==> src/rtl/mini_core_pkg.sv <==
// mini_core_pkg: shared core-to-memory request type and memory arbiter tag types
package mini_core_pkg;
  localparam int STARVE_CNT_W = 3;
  typedef struct packed {
    logic        rd_en;
    logic        wr_en;
    logic [31:0] addr;
    logic [31:0] wr_data;
    logic [3:0]  byte_en;
  } t_core2mem_req;
  typedef enum logic {OWN_FETCH, OWN_DATA} t_mem_owner;
  typedef struct packed {
    logic       valid;
    t_mem_owner owner;
  } t_mem_tag;
endpackage

==> src/rtl/mini_core_mem_arb_tagq.sv <==
// mini_core_mem_arb_tagq: DEPTH-stage read tag shift register with synchronous flush
module mini_core_mem_arb_tagq
  import mini_core_pkg::*;
#(
  parameter int DEPTH = 1
) (
  input  logic     clk,
  input  logic     rst,
  input  t_mem_tag push,
  output t_mem_tag pop
);
  t_mem_tag pipe_q [DEPTH];
  t_mem_tag pipe_d [DEPTH];
  // shift every cycle; the newest tag enters stage 0
  always_comb begin
    pipe_d[0] = push;
    for (int i = 1; i < DEPTH; i++) pipe_d[i] = pipe_q[i-1];
  end
  // flush drops every in-flight tag
  always_ff @(posedge clk) begin
    for (int i = 0; i < DEPTH; i++) pipe_q[i] <= rst ? '0 : pipe_d[i];
  end
  assign pop = pipe_q[DEPTH-1];
endmodule

==> src/rtl/mini_core_mem_arb.sv <==
// mini_core_mem_arb: fetch/data arbiter for the unified memory; MINI_CORE_MEM_ARB_RR_EN selects round-robin conflicts
module mini_core_mem_arb
  import mini_core_pkg::*;
#(
  parameter int RD_LAT     = 1,
  parameter int STARVE_MAX = 3
) (
  input  logic          Clock,
  input  logic          Rst,
  input  logic          FetchReq,
  input  logic [31:0]   FetchAddr,
  output logic          FetchGnt,
  output logic          FetchRspValid,
  output logic [31:0]   FetchRspData,
  input  t_core2mem_req DataReq,
  output logic          DataGnt,
  output logic          DataRspValid,
  output logic [31:0]   DataRspData,
  output logic          MemReqValid,
  output logic          MemReqWr,
  output logic [31:0]   MemReqAddr,
  output logic [31:0]   MemReqWrData,
  output logic [3:0]    MemReqByteEn,
  input  logic [31:0]   MemRdData
);
  logic     data_req;
  logic     conflict;
  logic     fetch_pick;
  t_mem_tag push_tag;
  t_mem_tag rsp_tag;
`ifdef MINI_CORE_MEM_ARB_RR_EN
  t_mem_owner last_winner_q, last_winner_d;
  assign fetch_pick = last_winner_q == OWN_DATA;
  // remember the conflict winner so the other side wins the next conflict
  always_comb last_winner_d = conflict && !Rst ? (FetchGnt ? OWN_FETCH : OWN_DATA) : last_winner_q;
  // round-robin state
  always_ff @(posedge Clock) begin
    if (Rst) last_winner_q <= OWN_FETCH;
    else last_winner_q <= last_winner_d;
  end
`else
  logic [STARVE_CNT_W-1:0] starve_cnt_q, starve_cnt_d;
  assign fetch_pick = starve_cnt_q == STARVE_CNT_W'(STARVE_MAX);
  // count consecutive lost conflicts, saturating; any fetch grant or idle fetch restarts it
  always_comb starve_cnt_d = (!FetchReq || FetchGnt) ? '0 :
                             (conflict && starve_cnt_q != '1) ? starve_cnt_q + 1'b1 : starve_cnt_q;
  // starvation counter
  always_ff @(posedge Clock) begin
    if (Rst) starve_cnt_q <= '0;
    else starve_cnt_q <= starve_cnt_d;
  end
`endif
  // grant one requester per cycle and drive the memory port from the winner
  always_comb begin
    data_req       = DataReq.rd_en | DataReq.wr_en;
    conflict       = FetchReq & data_req;
    FetchGnt       = !Rst & FetchReq & (!data_req | fetch_pick);
    DataGnt        = !Rst & data_req & !FetchGnt;
    MemReqValid    = FetchGnt | DataGnt;
    MemReqWr       = DataGnt & DataReq.wr_en;
    MemReqAddr     = FetchGnt ? FetchAddr : DataGnt ? DataReq.addr : '0;
    MemReqWrData   = MemReqWr ? DataReq.wr_data : '0;
    MemReqByteEn   = MemReqWr ? DataReq.byte_en : MemReqValid ? 4'hF : 4'h0;
    push_tag.valid = MemReqValid & !MemReqWr;
    push_tag.owner = FetchGnt ? OWN_FETCH : OWN_DATA;
  end
  mini_core_mem_arb_tagq #(.DEPTH(RD_LAT)) u_tagq (
    .clk  (Clock),
    .rst  (Rst),
    .push (push_tag),
    .pop  (rsp_tag)
  );
  // route returning read data to the owner recorded at issue
  always_comb begin
    FetchRspValid = !Rst & rsp_tag.valid & (rsp_tag.owner == OWN_FETCH);
    DataRspValid  = !Rst & rsp_tag.valid & (rsp_tag.owner == OWN_DATA);
    FetchRspData  = FetchRspValid ? MemRdData : '0;
    DataRspData   = DataRspValid ? MemRdData : '0;
  end
endmodule
==> config.mk <==
export PLATFORM = ihp-sg13g2
export DESIGN_NAME = mini_core_mem_arb
export DESIGN_NICKNAME = d
export VERILOG_FILES = /design/src/rtl/mini_core_pkg.sv /design/src/rtl/mini_core_mem_arb_tagq.sv /design/src/rtl/mini_core_mem_arb.sv
export SDC_FILE = /design/constraint.sdc
export NUM_CORES = 1
export LEC_CHECK = 0
export ABC_AREA = 1
export BUFFER_PORTS_ARGS = -buffer_cell sg13g2_buf_2
export CAP_MARGIN = 20
export CORE_ASPECT_RATIO = 1.1
export CORE_MARGIN = 25
export CORE_UTILIZATION = 33
export DETAILED_ROUTE_END_ITERATION = 10
export PLACE_DENSITY = 0.93
export SLEW_MARGIN = 20
export SYNTH_ARGS = -nofsm -noshare
export SYNTH_HDL_FRONTEND = slang
export SYNTH_SLANG_ARGS = --single-unit
==> constraint.sdc <==
create_clock -name Clock -period 1.9 [get_ports Clock]
set_clock_uncertainty 0.1 [all_clocks]
set_input_delay 0.285 -clock Clock [delete_from_list [all_inputs] [get_ports Clock]]
set_output_delay 0.285 -clock Clock [all_outputs]
set_load 0.02 [all_outputs]
==> out/results.txt, run 1 <==
outcome - complete, no violations
Metal4 Routed Length - 234 um
clk buf depth - 2
fin nets - 728
total number of vias - 2776
total die area - 19030 um^2
r2r endpoint - u_tagq.pipe_q[0][1]
Final Hold Fails - 0
post-synthesis cell area - 2551 um^2
first-pass GRT wire length - 20930 um
relative slew slack - 93.83%
core footprint - 7533 um^2
Wirelength per Cell - 26.80 um
HPWL after DPL - 14610 um
DRC - 0
Final Slew Violations - 0
# port buffers - 274
initial core utilization - 33.86%
sequential fraction of the synthesis area - 9.602%
vias in the first global route - 2630
RSZ-0062 raised after global routing - no
Max Cap Viol - 0
TritonRoute pass-1 iters - 4
mean area per synthesized cell - 8.618 um^2
H-tree Lvls - 1
Final ANT Viol Nets - 0
leak pwr - 192.2 nW
Routability Congestion - 0.6564
Iter 0 DRT Violations - 165
Post-CTS Hold Buffers - 0
Vias per Instance - 4.705
R2R depth - 8
Setup crit start kind - primary input
Metal3 routed WL - 8428 um
post-synthesis register bit count - 5
Highest Clock Rate - 592.3 MHz
grt total ovfl - 0
Warnings, synthesis - 1
power per cell area - 119.4 nW/um^2
num rows - 24
Worst Tran Pin Value - 154.7 ps
top area cells in the synthesized netlist - nand2_1 20%, nor2_1 20%, nand4_1 15%
FILL cells - 402
Post-CTS Setup Inserts - 0
clock latency at the later pin of the worst-skew pair - 160 ps
Crit path arrival time - 1300 ps
ANT cells - 0
commonest non-fill, non-tap cell in the layout - buf_2
clock-pin slew on the worst setup and hold paths - 30 ps
PostCTS Resize Cnt - 0
max-fanout violation count - 0
Worst Hold Class - in -> reg
min cycle time layout - 1688 ps
worst r2r src - starve_cnt_q[2]
WL Metal2 - 7131 um
worst-path fanout max - 8
Fin Setup TNS - 0 ps
root buf cell - buf_4
Synth-to-Final Area Change - 102.1%
drt total wl - 15810 um
Mapped Cells - 296
Final setup viols - 0
FF/Latch Area - 244.9 um^2
share of layout cells above drive strength 1 - 48.14%
crit end category - output port
worst setup path endpoint - MemReqAddr[26]
Synth cell types - 17
# Taps - 0
Peak VDD IR - 2.133 mV
gr usage total - 10.45%
Worst Path Required - 1510 ps
Total Power - 0.0006156 W
largest net degree at the start of global routing - 9
Reg2Reg Setup Slack - 790 ps
Num CTS Buffers - 3
chip width - 133.8 um
io pins - 275
fin crit share - 88.86%
most frequent cells in the layout - 276 x buf_2, 71 x nand2_1, 70 x nor2_1
Setup crit start - DataReq[68]
largest area contributor in the netlist - nand2_1
area of the multi-input gates - 1814 um^2
chip height - 142.2 um
initial antenna violation count - 0
area share of the largest cell type after synthesis - 20.20%
CTS tree - built
Setup CP Type - in -> out
CTS Sinks - 5
-- state kept, by name (all words and copies together) (netlist names) --
register and flops:
starve_cnt_q 3, u_tagq.pipe_q 2
-- cells in the mapped netlist (all sizes together) --
master and number:
nand2 74, nor2 70, inv 46, nand4 36
nor2b 32, buf 24, dfrbpq 5, nand3 3
nor4 2, a21oi 1, nor3 1, o21ai 1
tiehi 1
-- final cells by class --
type                            instances  share of cell area [%]
Tie cell                                5                  0.7040
Clock buffer                            3                  0.8448
Inverter                               46                   4.893
Multi-Input combinational cell        220                   35.20
Timing Repair Buffer                  310                   53.50
Sequential cell                         5                   4.752
Clock inverter                          1                  0.1056
-- worst min-delay path by stage --
stage                          from                  end  slack (ps)  cells after the start
floorplan           starve_cnt_q[2]      starve_cnt_q[2]         170                      2
global placement    starve_cnt_q[2]      starve_cnt_q[2]         190                      2
detailed placement  starve_cnt_q[1]      starve_cnt_q[1]         200                      2
CTS                             Rst  u_tagq.pipe_q[0][0]         180                      2
global route                    Rst  u_tagq.pipe_q[0][0]         190                      2
finish                          Rst  u_tagq.pipe_q[0][0]         190                      2
-- kinds of logic (layout without fill, tap and decap cells) --
kind of cell	after synthesis	in the layout	synth area share (%)
AOI/OAI and AO/OA	2	2	0.7112
buffers and inverters	70	360	18.99
DFF	5	5	9.602
other	1	5	0.2845
and+or+nand+nor	218	218	70.41
-- layer usage --
metal   share of wire (%)  track usage, %
Metal2                 45           22.89
Metal3                 53           19.11
Metal4                1.5          0.1482
Metal5               0.11               0
-- metrics by stage --
step	setup slack [ps]	cells	cell area [um^2]	util (%)	hold WS, ps
2_1_floorplan	535.8	300	2580	-	173.9
3_3_place_gp	298.0	586	5106	67.77	193.7
3_5_place_dp	227.9	586	5106	67.77	202.7
4_1_cts	222.0	590	5155	68.42	182.0
5_1_grt	104.0	590	5155	68.42	192.7
6_report	211.6	590	5155	68.42	187.7
-- critical path, cell delays in order --
cell     delay, ps
buf_2           90
inv_1           50
nand2_2         70
nand2_1         80
nand2_2         90
buf_1          170
buf_1          180
nand4_1        120
nand2_1         60
buf_2          110
-- report_power, final --
group	internal [W]	total, W	switching (W)
registers	0.000147	0.000148	0.00000129
logic	0.000176	0.000382	0.000206
clock network	0.0000589	0.0000854	0.0000264
total	0.000382	0.000616	0.000234
(Power assumes the default switching activity.)
==> run 2, diff against run 1 <==
CORE_UTILIZATION = 31   (was 33)
PLACE_DENSITY = 0.88   (was 0.93)
clock period = 1.8 ns   (was 1.9 ns; I/O delays follow)
==> out/results.txt, run 2 (synthesized netlist as in run 1, its figures left out) <==
placed cell area - 5127 um^2 (was 5106 um^2)
PostCTS Resize Cnt - 0 (unchanged)
initial core utilization - 32.73% (was 33.86%)
H-tree Lvls - 1 (unchanged)
Num CTS Buffers - 3 (unchanged)
fin nets - 732 (was 728)
CTS Sinks - 5 (unchanged)
max reg flops - 3 (unchanged)
clk buf depth - 2 (unchanged)
Finished Cell Area - 5176 um^2 (was 5155 um^2)
Synth-to-Final Area Change - 102.9% (was 102.1%)
vias in the first global route - 2735 (was 2630)
RSZ-0062 raised after global routing - no (unchanged)
DRC - 0 (unchanged)
relative slew slack - 91.35% (was 93.83%)
Worst Hold Class - in -> reg (unchanged)
worst-path fanout max - 8 (unchanged)
fin crit share - 91.68%
Vias per Instance - 4.747 (was 4.705)
Worst Tran Pin Value - 216.8 ps (was 154.7 ps)
drt total wl - 16530 um (was 15810 um)
Crit path arrival time - 1280 ps (was 1300 ps)
initial antenna violation count - 0 (unchanged)
Fin Setup TNS - 0 ps (unchanged)
Iter 0 DRT Violations - 217 (was 165)
first-pass GRT wire length - 22300 um (was 20930 um)
crit end category - output port (unchanged)
HPWL after DPL - 15370 um (was 14610 um)
power per cell area - 126.5 nW/um^2 (was 119.4 nW/um^2)
core footprint - 7795 um^2 (was 7533 um^2)
grt total ovfl - 0 (unchanged)
Most flops, register - starve_cnt_q (unchanged)
Wirelength per Cell - 27.83 um (was 26.80 um)
commonest non-fill, non-tap cell in the layout - buf_2 (unchanged)
io pins - 275 (unchanged)
ANT cells - 0 (unchanged)
min cycle time layout - 1650 ps
share of layout cells above drive strength 1 - 47.64% (was 48.14%)
num rows - 24 (unchanged)
Final setup viols - 0 (unchanged)
FF/Latch Area - 244.9 um^2 (unchanged)
clock latency at the later pin of the worst-skew pair - 160 ps (about the same)
Final Slew Violations - 0 (unchanged)
Largest regs - starve_cnt_q (3), u_tagq.pipe_q (2) (unchanged)
# Taps - 0 (unchanged)
root buf cell - buf_4 (unchanged)
most frequent cells in the layout - 276 x buf_2, 71 x nand2_1, 70 x nor2_1 (unchanged)
outcome - complete, no violations (unchanged)
WL Metal2 - 6644 um (was 7131 um)
gr usage total - 10.63% (was 10.45%)
TritonRoute pass-1 iters - 4 (unchanged)
Worst Path Required - 1430 ps (was 1510 ps)
Setup crit start kind - flip-flop (was primary input)
Final ANT Viol Nets - 0 (unchanged)
Max Cap Viol - 0 (unchanged)
largest net degree at the start of global routing - 9 (unchanged)
Peak VDD IR - 2.106 mV (was 2.133 mV)
chip width - 136.5 um (was 133.8 um)
total die area - 19810 um^2 (was 19030 um^2)
Routability Congestion - 0.6717 (was 0.6564)
Highest Clock Rate - 605.9 MHz
Final Hold Fails - 0 (unchanged)
total number of vias - 2820 (was 2776)
max-fanout violation count - 0 (unchanged)
clock-pin slew on the worst setup and hold paths - 30 ps (about the same)
Post-CTS Hold Buffers - 0 (unchanged)
FILL cells - 444 (was 402)
Metal4 Routed Length - 510 um (was 234 um)
leak pwr - 202.0 nW (was 192.2 nW)
# port buffers - 274 (unchanged)
Post-CTS Setup Inserts - 0 (unchanged)
Metal3 routed WL - 9356 um (was 8428 um)
CTS tree - built (unchanged)
chip height - 145.1 um (was 142.2 um)
Setup CP Type - reg -> out (was in -> out)
area of the multi-input gates - 1814 um^2 (unchanged)
[run 2: final timing paths]
kind	startpoint	endpoint	slack, ps	cells past startpoint
hold reg to reg	starve_cnt_q[1]	starve_cnt_q[1]	220	2
setup reg to reg	starve_cnt_q[2]	u_tagq.pipe_q[0][1]	700	8
setup / recovery	starve_cnt_q[2]	MemReqWrData[30]	150	9
hold / removal	Rst	u_tagq.pipe_q[0][0]	180	2
[run 2: routing by layer]
metal	vias up	GRT usage, %	part of all wire (%)
Metal5	-	0	0.10
Metal1	1504	-	-
Metal2	1214	21.77	40
Metal3	98	20.71	57
Metal4	4	0	3.1
[run 2: stage by stage]
step | setup slack (ps) | total power, W | cells | util, % | hold slack (ps)
floorplan | 465.8 | 0.0003432 | 300 | - | 173.9
global placement | 249.2 | 0.0005543 | 590 | 65.78 | 195.1
detailed placement | 168.1 | 0.0005632 | 590 | 65.78 | 217.1
CTS | 133.0 | 0.0006566 | 594 | 66.41 | 174.3
global route | 13.72 | 0.0006990 | 594 | 66.41 | 183.4
finish | 149.7 | 0.0006548 | 594 | 66.41 | 175.5
[run 2: power breakdown]
part,switching (W),internal (W)
sequential,0.00000134,0.000155
clock,0.0000292,0.0000622
combinational,0.000221,0.000186
[run 2: cell type report]
cell class,count,share of cell area [%]
clock buffer,3,0.8412
clock inverter,1,0.1052
inverter,46,4.872
multi-input combinational,220,35.05
sequential,5,4.732
tie,5,0.7010
timing repair buffer,314,53.70
[run 2: worst max-delay path, cell delays in order (launching register included)]
cell      delay (ps)
dfrbpq_1         180
inv_1             60
nand3_1           60
nand2_1           70
nand2_2           60
nand3_1          210
buf_2            160
buf_1            130
nor2b_1           90
buf_2            120
